Note: the PDK is modified. The flow below ran on IHP SG13G2 with a modified .lib file, in which the cells' delays, pin capacitances and power were randomly rescaled. The results are therefore not those of the original IHP SG13G2. The other PDK files (.lef, .gds, wire RC) are unchanged.

==> src/rtl/rifl_rx_frame_decoder.sv <==
// RIFL RX frame decoder: classify, CRC/sequence check, descramble, replay drop, control decode.
// Define RIFL_RX_ERR_CNT_EN to add the saturating rx_error event counter (err_cnt / err_cnt_clr).
module rifl_rx_frame_decoder #(
   parameter int                   FRAME_WIDTH = 128,
   parameter int                   CRC_WIDTH   = 8,
   parameter logic [CRC_WIDTH-1:0] CRC_POLY    = 8'h07,
   parameter int                   LOCK_FRAMES = 16,
   parameter int                   DATA_WIDTH  = FRAME_WIDTH - 4 - CRC_WIDTH
) (
   input  logic                   clk,
   input  logic                   rst,
`ifdef RIFL_RX_ERR_CNT_EN
   input  logic                   err_cnt_clr,
   output logic [15:0]            err_cnt,
`endif
   input  logic [FRAME_WIDTH-1:0] data_in,
   input  logic                   enable,
   output logic [DATA_WIDTH-1:0]  data_out,
   output logic                   valid_out,
   output logic                   crc_good,
   output logic                   rx_error,
   output logic                   ctrl_idle,
   output logic                   ctrl_pause,
   output logic                   ctrl_retrans,
   output logic                   locked
);

   localparam int                   DS_W     = 58;
   localparam logic [CRC_WIDTH-1:0] SEQ_ONE  = CRC_WIDTH'(1);
   localparam logic [CRC_WIDTH-1:0] LOCK_W   = CRC_WIDTH'(LOCK_FRAMES);
   localparam logic [3:0]           HDR_DATA = 4'b0101;
   localparam logic [3:0]           HDR_CTRL = 4'b1010;
   localparam logic [15:0]          KEY_IDLE    = 16'h9D91;
   localparam logic [15:0]          KEY_PAUSE   = 16'hD919;
   localparam logic [15:0]          KEY_RETRANS = 16'h919D;
   localparam logic [2:0]           CLS_INVALID = 3'd0;
   localparam logic [2:0]           CLS_DATA    = 3'd1;
   localparam logic [2:0]           CLS_IDLE    = 3'd2;
   localparam logic [2:0]           CLS_PAUSE   = 3'd3;
   localparam logic [2:0]           CLS_RETRANS = 3'd4;

   function automatic logic [CRC_WIDTH-1:0] crc_calc(input logic [DATA_WIDTH-1:0] d);
      logic [CRC_WIDTH-1:0] c;
      logic                 fb;
      c = '0;
      for (int i = DATA_WIDTH - 1; i >= 0; i--) begin
         fb = c[CRC_WIDTH-1] ^ d[i];
         c  = {c[CRC_WIDTH-2:0], 1'b0};
         if (fb) c = c ^ CRC_POLY;
      end
      return c;
   endfunction

   // stage 1
   logic                  s1_en_q, s1_en_d;
   logic [2:0]            s1_cls_q, s1_cls_d;
   logic [DATA_WIDTH-1:0] s1_pay_q, s1_pay_d;
   logic [CRC_WIDTH-1:0]  s1_crc_calc_q, s1_crc_calc_d;
   logic [CRC_WIDTH-1:0]  s1_crc_rx_q, s1_crc_rx_d;
   logic [3:0]            hdr;
   logic [15:0]           key;

   always_comb begin
      hdr      = data_in[FRAME_WIDTH-1 -: 4];
      key      = data_in[FRAME_WIDTH-7 -: 16];
      s1_cls_d = CLS_INVALID;
      if (hdr == HDR_DATA) begin
         s1_cls_d = CLS_DATA;
      end else if (hdr == HDR_CTRL) begin
         case (key)
            KEY_IDLE:    s1_cls_d = CLS_IDLE;
            KEY_PAUSE:   s1_cls_d = CLS_PAUSE;
            KEY_RETRANS: s1_cls_d = CLS_RETRANS;
            default:     s1_cls_d = CLS_INVALID;
         endcase
      end
      s1_en_d       = enable;
      s1_pay_d      = data_in[FRAME_WIDTH-5 -: DATA_WIDTH];
      s1_crc_calc_d = crc_calc(s1_pay_d);
      s1_crc_rx_d   = data_in[CRC_WIDTH-1:0];
   end

   // stage 2: link state and registered outputs
   logic [CRC_WIDTH-1:0]       seq_q, seq_d, hwm_q, hwm_d, seq_inc;
   logic [DS_W-1:0]            dstate_q, dstate_d;
   logic [DATA_WIDTH-1:0]      data_out_q, data_out_d, dsc;
   logic [DATA_WIDTH+DS_W-1:0] ext;
   logic valid_q, valid_d, good_q, good_d, rx_error_q, rx_error_d, locked_q, locked_d;
   logic idle_q, idle_d, pause_q, pause_d, retrans_q, retrans_d;
   logic is_ctrl, err_set, err_clr;

   always_comb begin
      is_ctrl = (s1_cls_q == CLS_IDLE) || (s1_cls_q == CLS_PAUSE) || (s1_cls_q == CLS_RETRANS);
      good_d  = s1_en_q && (s1_cls_q == CLS_DATA) && ((s1_crc_calc_q ^ s1_crc_rx_q) == seq_q);
      seq_inc = seq_q + SEQ_ONE;
      // bits below index 0 of this frame come from the previous good frame's top 58 bits
      ext     = {s1_pay_q, dstate_q};
      dsc     = ext[DATA_WIDTH+DS_W-1:DS_W] ^ ext[DATA_WIDTH+DS_W-40:DS_W-39] ^ ext[DATA_WIDTH-1:0];

      seq_d      = seq_q;
      hwm_d      = hwm_q;
      dstate_d   = dstate_q;
      data_out_d = data_out_q;
      valid_d    = 1'b0;
      if (good_d) begin
         seq_d      = seq_inc;
         dstate_d   = s1_pay_q[DATA_WIDTH-1 -: DS_W];
         data_out_d = dsc;
         if (seq_q == hwm_q) begin
            hwm_d   = hwm_q + SEQ_ONE;
            valid_d = 1'b1;
         end
      end else if (s1_en_q && !is_ctrl) begin
         seq_d = hwm_q - LOCK_W;
      end

      err_set    = s1_en_q && !good_d && !is_ctrl;
      err_clr    = good_d && (hwm_q == seq_inc);
      rx_error_d = err_set || (rx_error_q && !err_clr);
      locked_d   = locked_q || valid_d;
      idle_d     = s1_en_q && (s1_cls_q == CLS_IDLE);
      pause_d    = s1_en_q && (s1_cls_q == CLS_PAUSE);
      retrans_d  = s1_en_q && (s1_cls_q == CLS_RETRANS);
   end

   always_ff @(posedge clk) begin
      if (rst) begin
         s1_en_q       <= 1'b0;
         s1_cls_q      <= CLS_INVALID;
         s1_pay_q      <= '0;
         s1_crc_calc_q <= '0;
         s1_crc_rx_q   <= '0;
         seq_q         <= '0;
         hwm_q         <= LOCK_W;
         dstate_q      <= '0;
         data_out_q    <= '0;
         valid_q       <= 1'b0;
         good_q        <= 1'b0;
         rx_error_q    <= 1'b0;
         locked_q      <= 1'b0;
         idle_q        <= 1'b0;
         pause_q       <= 1'b0;
         retrans_q     <= 1'b0;
      end else begin
         s1_en_q       <= s1_en_d;
         s1_cls_q      <= s1_cls_d;
         s1_pay_q      <= s1_pay_d;
         s1_crc_calc_q <= s1_crc_calc_d;
         s1_crc_rx_q   <= s1_crc_rx_d;
         seq_q         <= seq_d;
         hwm_q         <= hwm_d;
         dstate_q      <= dstate_d;
         data_out_q    <= data_out_d;
         valid_q       <= valid_d;
         good_q        <= good_d;
         rx_error_q    <= rx_error_d;
         locked_q      <= locked_d;
         idle_q        <= idle_d;
         pause_q       <= pause_d;
         retrans_q     <= retrans_d;
      end
   end

`ifdef RIFL_RX_ERR_CNT_EN
   logic [15:0] err_cnt_q, err_cnt_d;

   always_comb begin
      err_cnt_d = err_cnt_q;
      if (err_cnt_clr) begin
         err_cnt_d = '0;
      end else if (rx_error_d && !rx_error_q && (err_cnt_q != 16'hFFFF)) begin
         err_cnt_d = err_cnt_q + 16'd1;
      end
   end

   always_ff @(posedge clk) begin
      if (rst) err_cnt_q <= '0;
      else     err_cnt_q <= err_cnt_d;
   end

   assign err_cnt = err_cnt_q;
`endif

   assign data_out     = data_out_q;
   assign valid_out    = valid_q;
   assign crc_good     = good_q;
   assign rx_error     = rx_error_q;
   assign ctrl_idle    = idle_q;
   assign ctrl_pause   = pause_q;
   assign ctrl_retrans = retrans_q;
   assign locked       = locked_q;

endmodule
==> config.mk <==
export PLATFORM = ihp-sg13g2
export DESIGN_NAME = rifl_rx_frame_decoder
export DESIGN_NICKNAME = d
export VERILOG_FILES = /design/src/rtl/rifl_rx_frame_decoder.sv
export SDC_FILE = /design/constraint.sdc
export NUM_CORES = 1
export LEC_CHECK = 0
export BUFFER_PORTS_ARGS = -buffer_cell sg13g2_buf_2
export CAP_MARGIN = 20
export CORE_MARGIN = 25
export CORE_UTILIZATION = 57
export CTS_CLUSTER_SIZE = 5
export DETAILED_ROUTE_END_ITERATION = 10
export LIB_FILES = /design/modified/sg13g2_stdcell_typ_1p20V_25C.lib
export PLACE_DENSITY = 0.77
export SLEW_MARGIN = 20
export SYNTH_ARGS = -nofsm -noshare
export SYNTH_HDL_FRONTEND = slang
export SYNTH_SLANG_ARGS = --single-unit
==> constraint.sdc <==
create_clock -name clk -period 3.3 [get_ports clk]
set_clock_uncertainty 0.05 [all_clocks]
set_input_delay 0.165 -clock clk [delete_from_list [all_inputs] [get_ports clk]]
set_output_delay 0.165 -clock clk [all_outputs]
set_load 0.01 [all_outputs]
==> ihp-sg13g2_excerpts/config.mk <==
# Some lines of ihp-sg13g2/config.mk
# The design's config.mk overrides what is set with ?=.
export DONT_USE_CELLS += \
sg13g2_lgcp_1 \
sg13g2_sighold \
sg13g2_slgcp_1 \
sg13g2_dfrbp_2
export IO_PLACER_V ?= Metal2
export IO_PLACER_H ?= Metal3
export CORE_MARGIN ?= 17.5
export PLACE_DENSITY ?= 0.65
export MIN_ROUTING_LAYER    ?= Metal2
export MAX_ROUTING_LAYER    ?= Metal5
==> ihp-sg13g2_excerpts/tech.lef <==
# Some lines of ihp-sg13g2/lef/sg13g2_tech.lef
LAYER Metal1
  TYPE ROUTING ;
  DIRECTION HORIZONTAL ;
  PITCH 0.42 ;
  WIDTH 0.16 ;
END Metal1
LAYER Metal2
  TYPE ROUTING ;
  DIRECTION VERTICAL ;
  PITCH 0.48 ;
  WIDTH 0.20 ;
END Metal2
LAYER Metal3
  TYPE ROUTING ;
  DIRECTION HORIZONTAL ;
  PITCH 0.42 ;
  WIDTH 0.20 ;
END Metal3
LAYER Metal4
  TYPE ROUTING ;
  DIRECTION VERTICAL ;
  PITCH 0.48 ;
  WIDTH 0.20 ;
END Metal4
LAYER Metal5
  TYPE ROUTING ;
  DIRECTION HORIZONTAL ;
  PITCH 0.42 ;
  WIDTH 0.20 ;
END Metal5
# Some lines of ihp-sg13g2/lef/sg13g2_stdcell.lef
SITE CoreSite
  CLASS CORE ;
  SIZE 0.48 BY 3.78 ;
END CoreSite
==> ihp-sg13g2_excerpts/setRC.tcl <==
# Some lines of ihp-sg13g2/setRC.tcl
# Resistance in kohm and capacitance in pF, per um of wire. Final timing uses extracted values instead.
set_layer_rc -layer Metal2 -resistance 2.53519E-03 -capacitance 1.69121E-04
set_layer_rc -layer Metal3 -resistance 1.54329E-03 -capacitance 1.82832E-04
set_layer_rc -layer Metal4 -resistance 6.31424E-04 -capacitance 1.66454E-04
set_layer_rc -layer Metal5 -resistance 6.84051E-04 -capacitance 8.57431E-05
set_wire_rc -signal -resistance 2.07259E-03 -capacitance 1.73072E-04
set_wire_rc -clock -resistance 2.48603E-03 -capacitance 1.44812E-04
==> ihp-sg13g2_excerpts/modified/cells.lib <==
/* Modified .lib (not the original IHP SG13G2 values) */
/* An excerpt, not the whole library; the values are the modified ones that the flow read. It holds,
   for a selection of cell families, the type with the most instances after synthesis. Some cells of
   the worst setup path after layout are included. Some of that path's arcs have their delay table,
   with only the index points near the path's slews and loads. Where several tables fit an arc's
   edges, the slowest sets its delay; tables that set no delay on this path are left out. Further
   tables are examples, with their first few index points only. Everything else is left out. */
/* /design/modified/sg13g2_stdcell_typ_1p20V_25C.lib (modified) */
library (sg13g2_stdcell_typ_1p20V_25C) {
  delay_model : table_lookup;
  capacitive_load_unit (1,pf);
  leakage_power_unit : "1pW";
  time_unit : "1ns";
  voltage_unit : "1V";
  nom_voltage : 1.2;
  power_lut_template (POWER_7x7ds1) {
    variable_1 : input_transition_time;
    variable_2 : total_output_net_capacitance;
  }
  lu_table_template (TIMING_DELAY_7x7ds1) {
    variable_1 : input_net_transition;
    variable_2 : total_output_net_capacitance;
  }
  power_lut_template (passive_POWER_7x1ds1) {
    variable_1 : input_transition_time;
  }
  cell (sg13g2_a21oi_1) {
    area : 9.072;
    cell_leakage_power : 78.9891;
    pin (Y) {
      direction : "output";
      function : "!((A1*A2)+B1)";
      timing () {
        related_pin : "A1";
        timing_sense : negative_unate;
        timing_type : combinational;
        cell_rise (TIMING_DELAY_7x7ds1) {
          index_1 ("0.0186, 0.0966");
          index_2 ("0.001, 0.0234, 0.039");
          values ( \
            "0.0342444, 0.130453, 0.196177", \
            "0.0530329, 0.154148, 0.220182" \
          );
        }
      }
    }
    pin (A1) {
      direction : "input";
      capacitance : 0.00370712;
      rise_capacitance : 0.00367268;
      fall_capacitance : 0.00374156;
    }
    pin (A2) {
      direction : "input";
      capacitance : 0.00375087;
      rise_capacitance : 0.00380786;
      fall_capacitance : 0.00369389;
    }
    pin (B1) {
      direction : "input";
      capacitance : 0.0035403;
      rise_capacitance : 0.00362702;
      fall_capacitance : 0.00345358;
    }
  }
  cell (sg13g2_and2_1) {
    area : 9.072;
    cell_leakage_power : 140.362;
    pin (X) {
      direction : "output";
      function : "(A*B)";
      timing () {
        related_pin : "A";
        timing_sense : positive_unate;
        timing_type : combinational;
        cell_rise (TIMING_DELAY_7x7ds1) {
          index_1 ("0.0186, 0.0966");
          index_2 ("0.001, 0.0234, 0.039");
          values ( \
            "0.0490601, 0.0999607, 0.132301", \
            "0.0728805, 0.124501, 0.156785" \
          );
        }
      }
    }
    pin (A) {
      direction : "input";
      capacitance : 0.00287309;
      rise_capacitance : 0.00287514;
      fall_capacitance : 0.00287104;
    }
    pin (B) {
      direction : "input";
      capacitance : 0.00286582;
      rise_capacitance : 0.00292613;
      fall_capacitance : 0.0028055;
    }
  }
  cell (sg13g2_buf_1) {
    area : 7.2576;
    cell_leakage_power : 125.761;
    pin (X) {
      direction : "output";
      function : "A";
      timing () {
        related_pin : "A";
        timing_sense : positive_unate;
        timing_type : combinational;
        cell_rise (TIMING_DELAY_7x7ds1) {
          index_1 ("0.0186, 0.0966, 0.174");
          index_2 ("0.001, 0.0234, 0.039");
          values ( \
            "0.0382697, 0.0887925, 0.122346", \
            "0.0638902, 0.114906, 0.148514", \
            "0.0799168, 0.1315, 0.165044" \
          );
        }
      }
    }
    pin (A) {
      direction : "input";
      capacitance : 0.00219549;
      rise_capacitance : 0.00222395;
      fall_capacitance : 0.00216703;
    }
  }
  cell (sg13g2_buf_2) {
    area : 9.072;
    pin (X) {
      direction : "output";
      function : "A";
      timing () {
        related_pin : "A";
        timing_sense : positive_unate;
        timing_type : combinational;
        cell_fall (TIMING_DELAY_7x7ds1) {
          index_1 ("0.0186, 0.0966, 0.174");
          index_2 ("0.001, 0.0468");
          values ( \
            "0.0470067, 0.0943774", \
            "0.0749431, 0.123315", \
            "0.0933101, 0.143148" \
          );
        }
      }
    }
    pin (A) {
      direction : "input";
      capacitance : 0.00254068;
      rise_capacitance : 0.00258311;
      fall_capacitance : 0.00249825;
    }
  }
  cell (sg13g2_dfrbpq_1) {
    area : 48.9888;
    cell_leakage_power : 464.57;
    pin (Q) {
      direction : "output";
      function : "IQ";
      timing () {
        related_pin : "CLK";
        timing_sense : non_unate;
        timing_type : rising_edge;
        cell_rise (TIMING_DELAY_7x7ds1) {
          index_1 ("0.0186, 0.0966");
          index_2 ("0.001, 0.0234");
          values ( \
            "0.115671, 0.163951", \
            "0.143473, 0.192179" \
          );
        }
      }
    }
    pin (CLK) {
      direction : "input";
      capacitance : 0.00387755;
      rise_capacitance : 0.00415709;
      fall_capacitance : 0.00355142;
      internal_power () {
        rise_power (passive_POWER_7x1ds1) {
          index_1 ("0.0186, 0.0966");
          values ( \
            "0.0122619, 0.0118332" \
          );
        }
      }
    }
    pin (D) {
      direction : "input";
      capacitance : 0.00198747;
      rise_capacitance : 0.00197334;
      fall_capacitance : 0.00200161;
    }
    pin (RESET_B) {
      direction : "input";
      capacitance : 0.00712132;
      rise_capacitance : 0.00713523;
      fall_capacitance : 0.00710973;
    }
    ff (IQ,IQN) {
      clear : "RESET_B'";
      clocked_on : "CLK";
      next_state : "D";
    }
  }
  cell (sg13g2_inv_1) {
    area : 5.4432;
    cell_leakage_power : 38.432;
    pin (Y) {
      direction : "output";
      function : "!(A)";
      timing () {
        related_pin : "A";
        timing_sense : negative_unate;
        timing_type : combinational;
        cell_rise (TIMING_DELAY_7x7ds1) {
          index_1 ("0.0186, 0.0966");
          index_2 ("0.001, 0.0234, 0.039");
          values ( \
            "0.0178913, 0.0738603, 0.111479", \
            "0.0346551, 0.11082, 0.149938" \
          );
        }
      }
    }
    pin (A) {
      direction : "input";
      capacitance : 0.00389973;
      rise_capacitance : 0.00397011;
      fall_capacitance : 0.00382937;
    }
  }
  cell (sg13g2_mux2_1) {
    area : 18.144;
    cell_leakage_power : 219.242;
    pin (X) {
      direction : "output";
      function : "(!S*A0)+(S*A1)";
      timing () {
        related_pin : "A0";
        timing_sense : positive_unate;
        timing_type : combinational;
        cell_rise (TIMING_DELAY_7x7ds1) {
          index_1 ("0.0186, 0.0966");
          index_2 ("0.001, 0.0234, 0.039");
          values ( \
            "0.0598771, 0.1134, 0.147043", \
            "0.0867929, 0.140568, 0.174284" \
          );
        }
      }
    }
    pin (A0) {
      direction : "input";
      capacitance : 0.00269713;
      rise_capacitance : 0.00273832;
      fall_capacitance : 0.00265594;
    }
    pin (A1) {
      direction : "input";
      capacitance : 0.00279807;
      rise_capacitance : 0.00283909;
      fall_capacitance : 0.00275705;
    }
    pin (S) {
      direction : "input";
      capacitance : 0.0048988;
      rise_capacitance : 0.00494369;
      fall_capacitance : 0.00485391;
    }
  }
  cell (sg13g2_nand2_1) {
    area : 7.2576;
    cell_leakage_power : 77.1833;
    pin (Y) {
      direction : "output";
      function : "!(A*B)";
      timing () {
        related_pin : "A";
        timing_sense : negative_unate;
        timing_type : combinational;
        cell_rise (TIMING_DELAY_7x7ds1) {
          index_1 ("0.0186, 0.0966, 0.174");
          index_2 ("0.001, 0.0234, 0.039");
          values ( \
            "0.0152211, 0.0581964, 0.0871643", \
            "0.0292828, 0.0867737, 0.116775", \
            "0.0363001, 0.109416, 0.143001" \
          );
        }
      }
      internal_power () {
        related_pin : "B";
        rise_power (POWER_7x7ds1) {
          index_1 ("0.0186, 0.0966, 0.174");
          index_2 ("0.001, 0.0234, 0.039");
          values ( \
            "0.00147698, 0.00158869, 0.00157", \
            "0.00136147, 0.00148561, 0.00148955", \
            "0.00144956, 0.00143892, 0.00146702" \
          );
        }
      }
    }
    pin (A) {
      direction : "input";
      capacitance : 0.0032611;
      rise_capacitance : 0.00330823;
      fall_capacitance : 0.00321397;
    }
    pin (B) {
      direction : "input";
      capacitance : 0.00336528;
      rise_capacitance : 0.00349851;
      fall_capacitance : 0.00323203;
    }
  }
  cell (sg13g2_nor2_1) {
    area : 7.2576;
    pin (Y) {
      direction : "output";
      function : "!(A+B)";
      timing () {
        related_pin : "B";
        timing_sense : negative_unate;
        timing_type : combinational;
        cell_rise (TIMING_DELAY_7x7ds1) {
          index_1 ("0.0186, 0.0966");
          index_2 ("0.001, 0.0234, 0.039");
          values ( \
            "0.028355, 0.134307, 0.206382", \
            "0.0466546, 0.16255, 0.234705" \
          );
        }
      }
    }
    pin (A) {
      direction : "input";
      capacitance : 0.00364882;
      rise_capacitance : 0.00361462;
      fall_capacitance : 0.00368302;
    }
    pin (B) {
      direction : "input";
      capacitance : 0.00350287;
      rise_capacitance : 0.00359132;
      fall_capacitance : 0.00341441;
    }
  }
  cell (sg13g2_nor2b_1) {
    area : 9.072;
    cell_leakage_power : 125.048;
    pin (Y) {
      direction : "output";
      function : "!(A+!B_N)";
    }
    pin (A) {
      direction : "input";
      capacitance : 0.00350818;
      rise_capacitance : 0.00359686;
      fall_capacitance : 0.0034195;
    }
    pin (B_N) {
      direction : "input";
      capacitance : 0.00271912;
      rise_capacitance : 0.00275536;
      fall_capacitance : 0.00268289;
    }
  }
  cell (sg13g2_o21ai_1) {
    area : 9.072;
    cell_leakage_power : 93.7136;
    pin (Y) {
      direction : "output";
      function : "!((A1+A2)*B1)";
      timing () {
        related_pin : "A1";
        timing_sense : negative_unate;
        timing_type : combinational;
        cell_rise (TIMING_DELAY_7x7ds1) {
          index_1 ("0.0186, 0.0966, 0.174");
          index_2 ("0.001, 0.0234, 0.039");
          values ( \
            "0.0594889, 0.199028, 0.294576", \
            "0.08486, 0.227868, 0.323668", \
            "0.101357, 0.252551, 0.348701" \
          );
        }
      }
    }
    pin (A1) {
      direction : "input";
      capacitance : 0.0032704;
      rise_capacitance : 0.00336025;
      fall_capacitance : 0.00318055;
    }
    pin (A2) {
      direction : "input";
      capacitance : 0.00324038;
      rise_capacitance : 0.00342171;
      fall_capacitance : 0.00305905;
    }
    pin (B1) {
      direction : "input";
      capacitance : 0.00311334;
      rise_capacitance : 0.00320063;
      fall_capacitance : 0.00302605;
    }
  }
  cell (sg13g2_or4_1) {
    area : 14.5152;
    cell_leakage_power : 73.2243;
    pin (X) {
      direction : "output";
      function : "(A+B+C+D)";
      timing () {
        related_pin : "A";
        timing_sense : positive_unate;
        timing_type : combinational;
        cell_rise (TIMING_DELAY_7x7ds1) {
          index_1 ("0.0186, 0.0966");
          index_2 ("0.001, 0.0234");
          values ( \
            "0.0479605, 0.0974056", \
            "0.0785473, 0.127884" \
          );
        }
      }
    }
    pin (A) {
      direction : "input";
      capacitance : 0.002769;
      rise_capacitance : 0.00278309;
      fall_capacitance : 0.00275491;
    }
    pin (B) {
      direction : "input";
      capacitance : 0.00267195;
      rise_capacitance : 0.00270951;
      fall_capacitance : 0.0026344;
    }
    pin (C) {
      direction : "input";
      capacitance : 0.0026369;
      rise_capacitance : 0.00269145;
      fall_capacitance : 0.00258236;
    }
    pin (D) {
      direction : "input";
      capacitance : 0.00254905;
      rise_capacitance : 0.00266063;
      fall_capacitance : 0.00243747;
    }
  }
  cell (sg13g2_tiehi) {
    area : 7.2576;
    cell_leakage_power : 58.0661;
    pin (L_HI) {
      direction : "output";
      function : "1";
    }
  }
  cell (sg13g2_xnor2_1) {
    area : 14.5152;
    cell_leakage_power : 155.814;
    pin (Y) {
      direction : "output";
      function : "!(A^B)";
      timing () {
        related_pin : "B";
        timing_sense : positive_unate;
        timing_type : combinational;
        when : "A";
        cell_fall (TIMING_DELAY_7x7ds1) {
          index_1 ("0.0186, 0.0966, 0.174");
          index_2 ("0.001, 0.0234");
          values ( \
            "0.0503579, 0.114233", \
            "0.0727706, 0.138335", \
            "0.0873236, 0.153698" \
          );
        }
      }
      timing () {
        related_pin : "B";
        timing_sense : non_unate;
        timing_type : combinational;
        cell_rise (TIMING_DELAY_7x7ds1) {
          index_1 ("0.0186, 0.0966, 0.174, 0.3294");
          index_2 ("0.001, 0.0234, 0.039");
          values ( \
            "0.032998, 0.126147, 0.189163", \
            "0.0528074, 0.151356, 0.214575", \
            "0.065231, 0.175348, 0.239245", \
            "0.0820456, 0.217349, 0.287144" \
          );
        }
        cell_fall (TIMING_DELAY_7x7ds1) {
          index_1 ("0.0186, 0.0966, 0.174");
          index_2 ("0.001, 0.0234");
          values ( \
            "0.0292035, 0.0959329", \
            "0.0472714, 0.121497", \
            "0.058326, 0.143277" \
          );
        }
      }
      internal_power () {
        related_pin : "B";
        rise_power (POWER_7x7ds1) {
          index_1 ("0.0186, 0.0966, 0.174");
          index_2 ("0.001, 0.0234, 0.039");
          values ( \
            "0.00707965, 0.00705022, 0.00688961", \
            "0.00677955, 0.00691986, 0.00688576", \
            "0.00678451, 0.00693226, 0.00688332" \
          );
        }
      }
    }
    pin (A) {
      direction : "input";
      capacitance : 0.00618397;
      rise_capacitance : 0.00622048;
      fall_capacitance : 0.00614746;
    }
    pin (B) {
      direction : "input";
      capacitance : 0.00559714;
      rise_capacitance : 0.00562057;
      fall_capacitance : 0.00557371;
    }
  }
}
The following results are with the modified .lib, not the original.
* The excerpt's cells in the synthesized netlist
** Instances and area
- xnor2_1 :: count 612, area of all instances 8883.3 µm²
- nand2_1 :: count 363, area of all instances 2634.5 µm²
- dfrbpq_1 :: count 333, area of all instances 16313.3 µm²
- a21oi_1 :: count 181, area of all instances 1642.0 µm²
- nor2b_1 :: count 128, area of all instances 1161.2 µm²
- buf_1 :: count 125, area of all instances 907.2 µm²
- nor2_1 :: count 30, area of all instances 217.7 µm²
- o21ai_1 :: count 17, area of all instances 154.2 µm²
- and2_1 :: count 10, area of all instances 90.7 µm²
- inv_1 :: count 9, area of all instances 49.0 µm²
- buf_2 :: count 4, area of all instances 36.3 µm²
- mux2_1 :: count 1, area of all instances 18.1 µm²
- or4_1 :: count 1, area of all instances 14.5 µm²
- tiehi :: count 1, area of all instances 7.3 µm²
- other types (16) :: count 130, area of all instances 1732.5 µm²
- total :: count 1945, area of all instances 33861.9 µm²

* Cell delays on the worst setup path of the routed design
With extracted wires. A load is pins plus wire; the timer also models wire resistance, so a delay can differ from the table's value at that load.
** Start of the path
- Kind :: input to register
- Input arrival :: 0.1650 ns
** Arcs
- dlygate4sd3_1 :: arc A->X, transitions fall->fall, wire delay to the input 0.0002 ns, input slew 0.0004 ns, load 0.0176 pF, arc delay 0.3128 ns, output arrival 0.4781 ns
- buf_2 :: arc A->X, transitions fall->fall, wire delay to the input 0.0005 ns, input slew 0.0642 ns, load 0.0322 pF, arc delay 0.0956 ns, output arrival 0.5742 ns
- xnor2_1 :: arc A->Y, transitions fall->rise, wire delay to the input 0.0006 ns, input slew 0.0477 ns, load 0.0158 pF, arc delay 0.1068 ns, output arrival 0.6816 ns
- xnor2_1 :: arc A->Y, transitions rise->rise, wire delay to the input 0.0001 ns, input slew 0.1095 ns, load 0.0209 pF, arc delay 0.1450 ns, output arrival 0.8268 ns
- buf_1 :: arc A->X, transitions rise->rise, wire delay to the input 0.0004 ns, input slew 0.1417 ns, load 0.0082 pF, arc delay 0.0897 ns, output arrival 0.9169 ns
- xnor2_1 :: arc A->Y, transitions rise->rise, wire delay to the input 0.0001 ns, input slew 0.0352 ns, load 0.0222 pF, arc delay 0.1304 ns, output arrival 1.0474 ns
- xnor2_1 :: arc A->Y, transitions rise->rise, wire delay to the input 0.0002 ns, input slew 0.1458 ns, load 0.0139 pF, arc delay 0.1228 ns, output arrival 1.1704 ns
- xnor2_1 :: arc A->Y, transitions rise->rise, wire delay to the input 0.0001 ns, input slew 0.1030 ns, load 0.0080 pF, arc delay 0.0889 ns, output arrival 1.2594 ns
- xnor2_1 :: arc A->Y, transitions rise->rise, wire delay to the input 0.0001 ns, input slew 0.0686 ns, load 0.0191 pF, arc delay 0.1266 ns, output arrival 1.3862 ns
- xnor2_1 :: arc B->Y, transitions rise->rise, wire delay to the input 0.0003 ns, input slew 0.1286 ns, load 0.0198 pF, arc delay 0.1446 ns, output arrival 1.5311 ns
- buf_1 :: arc A->X, transitions rise->rise, wire delay to the input 0.0002 ns, input slew 0.1402 ns, load 0.0335 pF, arc delay 0.1456 ns, output arrival 1.6769 ns
- xnor2_1 :: arc A->Y, transitions rise->rise, wire delay to the input 0.0003 ns, input slew 0.1096 ns, load 0.0092 pF, arc delay 0.0949 ns, output arrival 1.7721 ns
- xnor2_1 :: arc B->Y, transitions rise->rise, wire delay to the input 0.0002 ns, input slew 0.0754 ns, load 0.0200 pF, arc delay 0.1296 ns, output arrival 1.9018 ns
- xnor2_1 :: arc A->Y, transitions rise->rise, wire delay to the input 0.0004 ns, input slew 0.1345 ns, load 0.0082 pF, arc delay 0.0956 ns, output arrival 1.9978 ns
- xnor2_1 :: arc B->Y, transitions rise->rise, wire delay to the input 0.0001 ns, input slew 0.0719 ns, load 0.0254 pF, arc delay 0.1513 ns, output arrival 2.1492 ns
- xnor2_1 :: arc A->Y, transitions rise->rise, wire delay to the input 0.0003 ns, input slew 0.1622 ns, load 0.0156 pF, arc delay 0.1339 ns, output arrival 2.2834 ns
- xor2_1 :: arc B->X, transitions rise->rise, wire delay to the input 0.0001 ns, input slew 0.1134 ns, load 0.0174 pF, arc delay 0.1443 ns, output arrival 2.4278 ns
- xnor2_1 :: arc A->Y, transitions rise->rise, wire delay to the input 0.0003 ns, input slew 0.1172 ns, load 0.0239 pF, arc delay 0.1600 ns, output arrival 2.5881 ns
- xnor2_1 :: arc A->Y, transitions rise->rise, wire delay to the input 0.0002 ns, input slew 0.1550 ns, load 0.0061 pF, arc delay 0.0950 ns, output arrival 2.6832 ns
- xnor2_1 :: arc B->Y, transitions rise->rise, wire delay to the input 0.0000 ns, input slew 0.0627 ns, load 0.0226 pF, arc delay 0.1367 ns, output arrival 2.8199 ns
- xnor2_1 :: arc A->Y, transitions rise->rise, wire delay to the input 0.0002 ns, input slew 0.1471 ns, load 0.0199 pF, arc delay 0.1500 ns, output arrival 2.9702 ns
- xnor2_1 :: arc B->Y, transitions rise->rise, wire delay to the input 0.0002 ns, input slew 0.1361 ns, load 0.0114 pF, arc delay 0.1074 ns, output arrival 3.0777 ns
- xnor2_1 :: arc B->Y, transitions rise->fall, wire delay to the input 0.0002 ns, input slew 0.0926 ns, load 0.0086 pF, arc delay 0.0714 ns, output arrival 3.1494 ns
- xnor2_1 :: arc B->Y, transitions fall->fall, wire delay to the input 0.0001 ns, input slew 0.0532 ns, load 0.0040 pF, arc delay 0.0690 ns, output arrival 3.2184 ns
- nor2_1 :: arc B->Y, transitions fall->rise, wire delay to the input 0.0000 ns, input slew 0.0351 ns, load 0.0037 pF, arc delay 0.0454 ns, output arrival 3.2638 ns
** End of the path
- Arrival time :: 3.2639 ns
- Data required time :: 3.4409 ns
- Slack :: 0.1770 ns

The following results are with the modified .lib, not the original.
==> summary.md <==
| Metric | Value |
|---|---|
| Final setup viols | 0 |
| Wire length on Metal2 | 41.92 mm |
| Post-route ant nets | 0 |
| Vias in the first global route | 15.62k |
| Layout Cell Area excl Fill | 44,900 um2 |
| Core Rows | 64 |
| Hold wc startpoint | data_in[46] |
| Xor-xnor portion of the synthesized cell area | 29.36% |
| Max-slew violation count | 0 |
| Worst endpoint required time | 3.44 ns |
| Netlist cell types | 30 |
| Largest cells by area after synthesis | dfrbpq_1 (48%), xnor2_1 (26%), nand2_1 (7.8%), a21oi_1 (4.8%), nor2b_1 (3.4%) |
| R2R Setup Slk | 1.45 ns |
| Num ports | 254 |
| DR DRC count | 0 |
| Critical path endpoint category | flop |
| Sequential share of the synthesized area | 48.18% |
| Die extent in x | 293.7 um |
| Crit path arrival time | 3.26 ns |
| Initial core utilization | 57.63% |
| Max_slew headroom | 85.15% |
| Post-route clock period utilization | 94.64% |
| Metal3 WL | 37.49 mm |
| Final design utilization | 76.42% |
| Slack of the critical path | 0.1770 ns |
| Clock sink count | 333 |
| Worst Hold Class | input pin to flop |
| Synth Register Bits | 333 |
| Post-Route WL | 84.21 mm |
| Vias per cell | 5.526 |
| Initial antenna violation count | 0 |
| Core Footprint | 58,760 um2 |
| Placed Instance Area | 38,410 um2 |
| Complex-gate fraction of the synthesized area | 5.663% |
| Mean Syn Cell Area | 17.41 um2 |
| Failing checks | fanout limit |
| Synth warn | 1 |
| Die Ht | 293.7 um |
| Metal4 WL | 4.531 mm |
| First-pass GRT wire length | 122.0 mm |
| Total CTS buffers | 84 |
| RePlAce Congestion | 0.5754 |
| Hold Vio Cnt, Final | 0 |
| Hold endpoint | s1_pay_q[38] |
| Multiplexer share of the synthesized area | 0.05358% |
| Die footprint | 86,280 um2 |
| Area share of the largest cell type after synthesis | 48.18% |
| Port Buffers | 253 |
| Share of post-route cells with drive strength above 1 | 13.17% |
| Fillers | 2,353 |
| Simple-Gate Fraction of Synth Area | 13.51% |
| Number of max-fanout violations in the final report | 1 |
| Maximum clock frequency | 320.2 MHz |
| Clock Path Buffers | 3 |
| Reg2reg end | data_out[108] |
| Clk pin slew, worst setup/hold paths | 0.02 ns |
| Worst-margin pin slew | 0.3723 ns |
| P&R area growth vs syn | 32.60% |
| Hold depth | 2 |
| Main combinational cell family by area after synthesis | XOR/XNOR gates |
| Post-synthesis cell area | 33,860 um2 |
| Clock root cell | buf_8 |
| Post-synth top flop | dfrbpq_1 |
| Synth Instances | 1,945 |
| Global Route Usage Sum | 12.72% |
| Max Cap Viol | 0 |
| Detailed placement HPWL | 65.08 mm |
| 1st-pass router iterations | 5 |
| CTS H-tree depth | 4 |
| Outcome | complete, but fails checks |
| Largest net degree at the start of global routing | 17 |
| TritonCTS clock tree | done |
| CP Max Fanout | 5 |
| First DRT Iteration DRCs | 951 |
| Tapcell count | 0 |
| Tmin final | 3.123 ns |
| DR WL/cell | 30.54 um |
| Post-Place Setup Slack | 0.1400 ns |
| Worst Setup Start Kind | input pin |
| Clock Latency Late Sink | 0.30 ns |
| Area leader, netlist | dfrbpq_1 |
| Worst R2R Path Depth | 12 |
| Final #Nets | 2,875 |
| Worst r2r src | s1_crc_rx_q[3] |
| CP Class | input pin to flop |
| Total grt overflow | 0 |
| Via count | 15.23k |
[critical path, stage by stage]
cell and delay [ns]:
dlygate4sd3_1 0.31, buf_2 0.10, xnor2_1 0.11, xnor2_1 0.15
buf_1 0.09, xnor2_1 0.13, xnor2_1 0.12, xnor2_1 0.09
xnor2_1 0.13, xnor2_1 0.14, buf_1 0.15, xnor2_1 0.09
xnor2_1 0.13, xnor2_1 0.10, xnor2_1 0.15, xnor2_1 0.13
xor2_1 0.14, xnor2_1 0.16, xnor2_1 0.09, xnor2_1 0.14
xnor2_1 0.15, xnor2_1 0.11, xnor2_1 0.07, xnor2_1 0.07
nor2_1 0.05
[timing repair]
item                                   CTS  global route
hold buffers                           112             4
setup buffers                            0            24
setup endpoints to repair                0             8
endpoints found under the hold margin  112             4
gates resized for setup                  0             1
[through the flow]
| step | TNS, ns | hold WS, ns | std cells |
|---|---|---|---|
| 6_report | 0 | 0.01533 | 2757 |
| 5_1_grt | -0.04539 | 0.01784 | 2756 |
| 4_1_cts | 0 | 0.002381 | 2728 |
| 3_5_place_dp | 0 | 0.1562 | 2518 |
| 3_3_place_gp | 0 | 0.1544 | 2518 |
| 2_1_floorplan | 0 | 0.1563 | 2277 |
[routing by layer]
layer   part of all wire [%]  vias to the layer above  global-route usage, %
Metal2                    50                     7027                  30.48
Metal4                   5.4                       12                 0.9087
Metal1                     -                     7640                      -
Metal5                  0.32                        -                0.04412
Metal3                    45                      555                  20.53
[registers in the layout, summed over array words and instances (netlist names)]
| register | flops |
|---|---|
| seq_q | 8 |
| s1_cls_q | 3 |
| valid_out | 1 |
| hwm_q | 8 |
| ctrl_idle | 1 |
| ctrl_pause | 1 |
| crc_good | 1 |
| dstate_q | 58 |
| s1_en_q | 1 |
| data_out | 116 |
| s1_crc_calc_q | 8 |
| locked | 1 |
| rx_error | 1 |
| s1_crc_rx_q | 8 |
| ctrl_retrans | 1 |
| s1_pay_q | 116 |
[cell families (layout without fill, tap and decap cells)]
family	Yosys count	after routing
AO/OA/AOI/OAI	208	208
AND/OR/NAND/NOR	575	575
other	1	334
XOR/XNOR	685	685
buffers and inverters	142	621
multiplexers	1	1
flip-flops	333	333
[cells in the final DEF, fill, tap and decap left out]
master           n
xnor2_1        612
and2_1          10
nand3b_1         6
buf_1          134
a21oi_1        181
nand3_1          2
a21o_1           1
dlygate4sd3_1  116
or3_1            1
and3_1           3
o21ai_1         17
buf_2          264
xor2_1          73
nor2_1          30
a22oi_1          6
a221oi_1         3
nor3_1           7
dfrbpq_1       333
inv_1            9
antennanp        1
or2_1            1
or4_1            1
buf_16          96
nor4_1           5
nor2b_2          1
nand4_1          4
and4_1           2
nor2b_1        128
mux2_1           1
tiehi          333
nand2_1        363
nand2b_1        11
buf_8            2
[area by class of cell]
| cell class | count | area (um2) | area share, % |
|---|---|---|---|
| Timing Repair Buffer | 514 | 5262 | 11.72 |
| Antenna cell | 1 | 5.443 | 0.01212 |
| Sequential cell | 333 | 16310 | 36.33 |
| Multi-Input combinational cell | 1469 | 16450 | 36.65 |
| Clock buffer | 98 | 4402 | 9.803 |
| Tie cell | 333 | 2417 | 5.382 |
| Inverter | 9 | 48.99 | 0.1091 |
[cell usage after synthesis (4+ instances only)]
library cell / n
nand4_1: 4
nand2_1: 363
buf_1: 125
nor4_1: 5
buf_8: 4
o21ai_1: 17
dfrbpq_1: 333
nor2b_1: 128
a21oi_1: 181
nor3_1: 7
nand3b_1: 6
nor2_1: 30
nand2b_1: 11
and2_1: 10
xor2_1: 73
a22oi_1: 6
xnor2_1: 612
inv_1: 9
buf_2: 4
[worst max-delay path by stage]
| stage | from | endpoint | slack (ns) | cells past startpoint |
|---|---|---|---|---|
| CTS | data_in[121] | s1_crc_calc_q[3] | 0.1 | 23 |
| floorplan | data_in[119] | s1_crc_calc_q[4] | 0.55 | 23 |
| finish | data_in[117] | s1_crc_calc_q[3] | 0.18 | 25 |
| global placement | data_in[117] | s1_crc_calc_q[4] | 0.24 | 23 |
| global route | data_in[117] | s1_crc_calc_q[3] | -0.02 | 25 |
| detailed placement | data_in[121] | s1_crc_calc_q[3] | 0.14 | 22 |
Power is not shown: default switching activity piles up to over one toggle a cycle in this logic, so the estimate is an artifact.
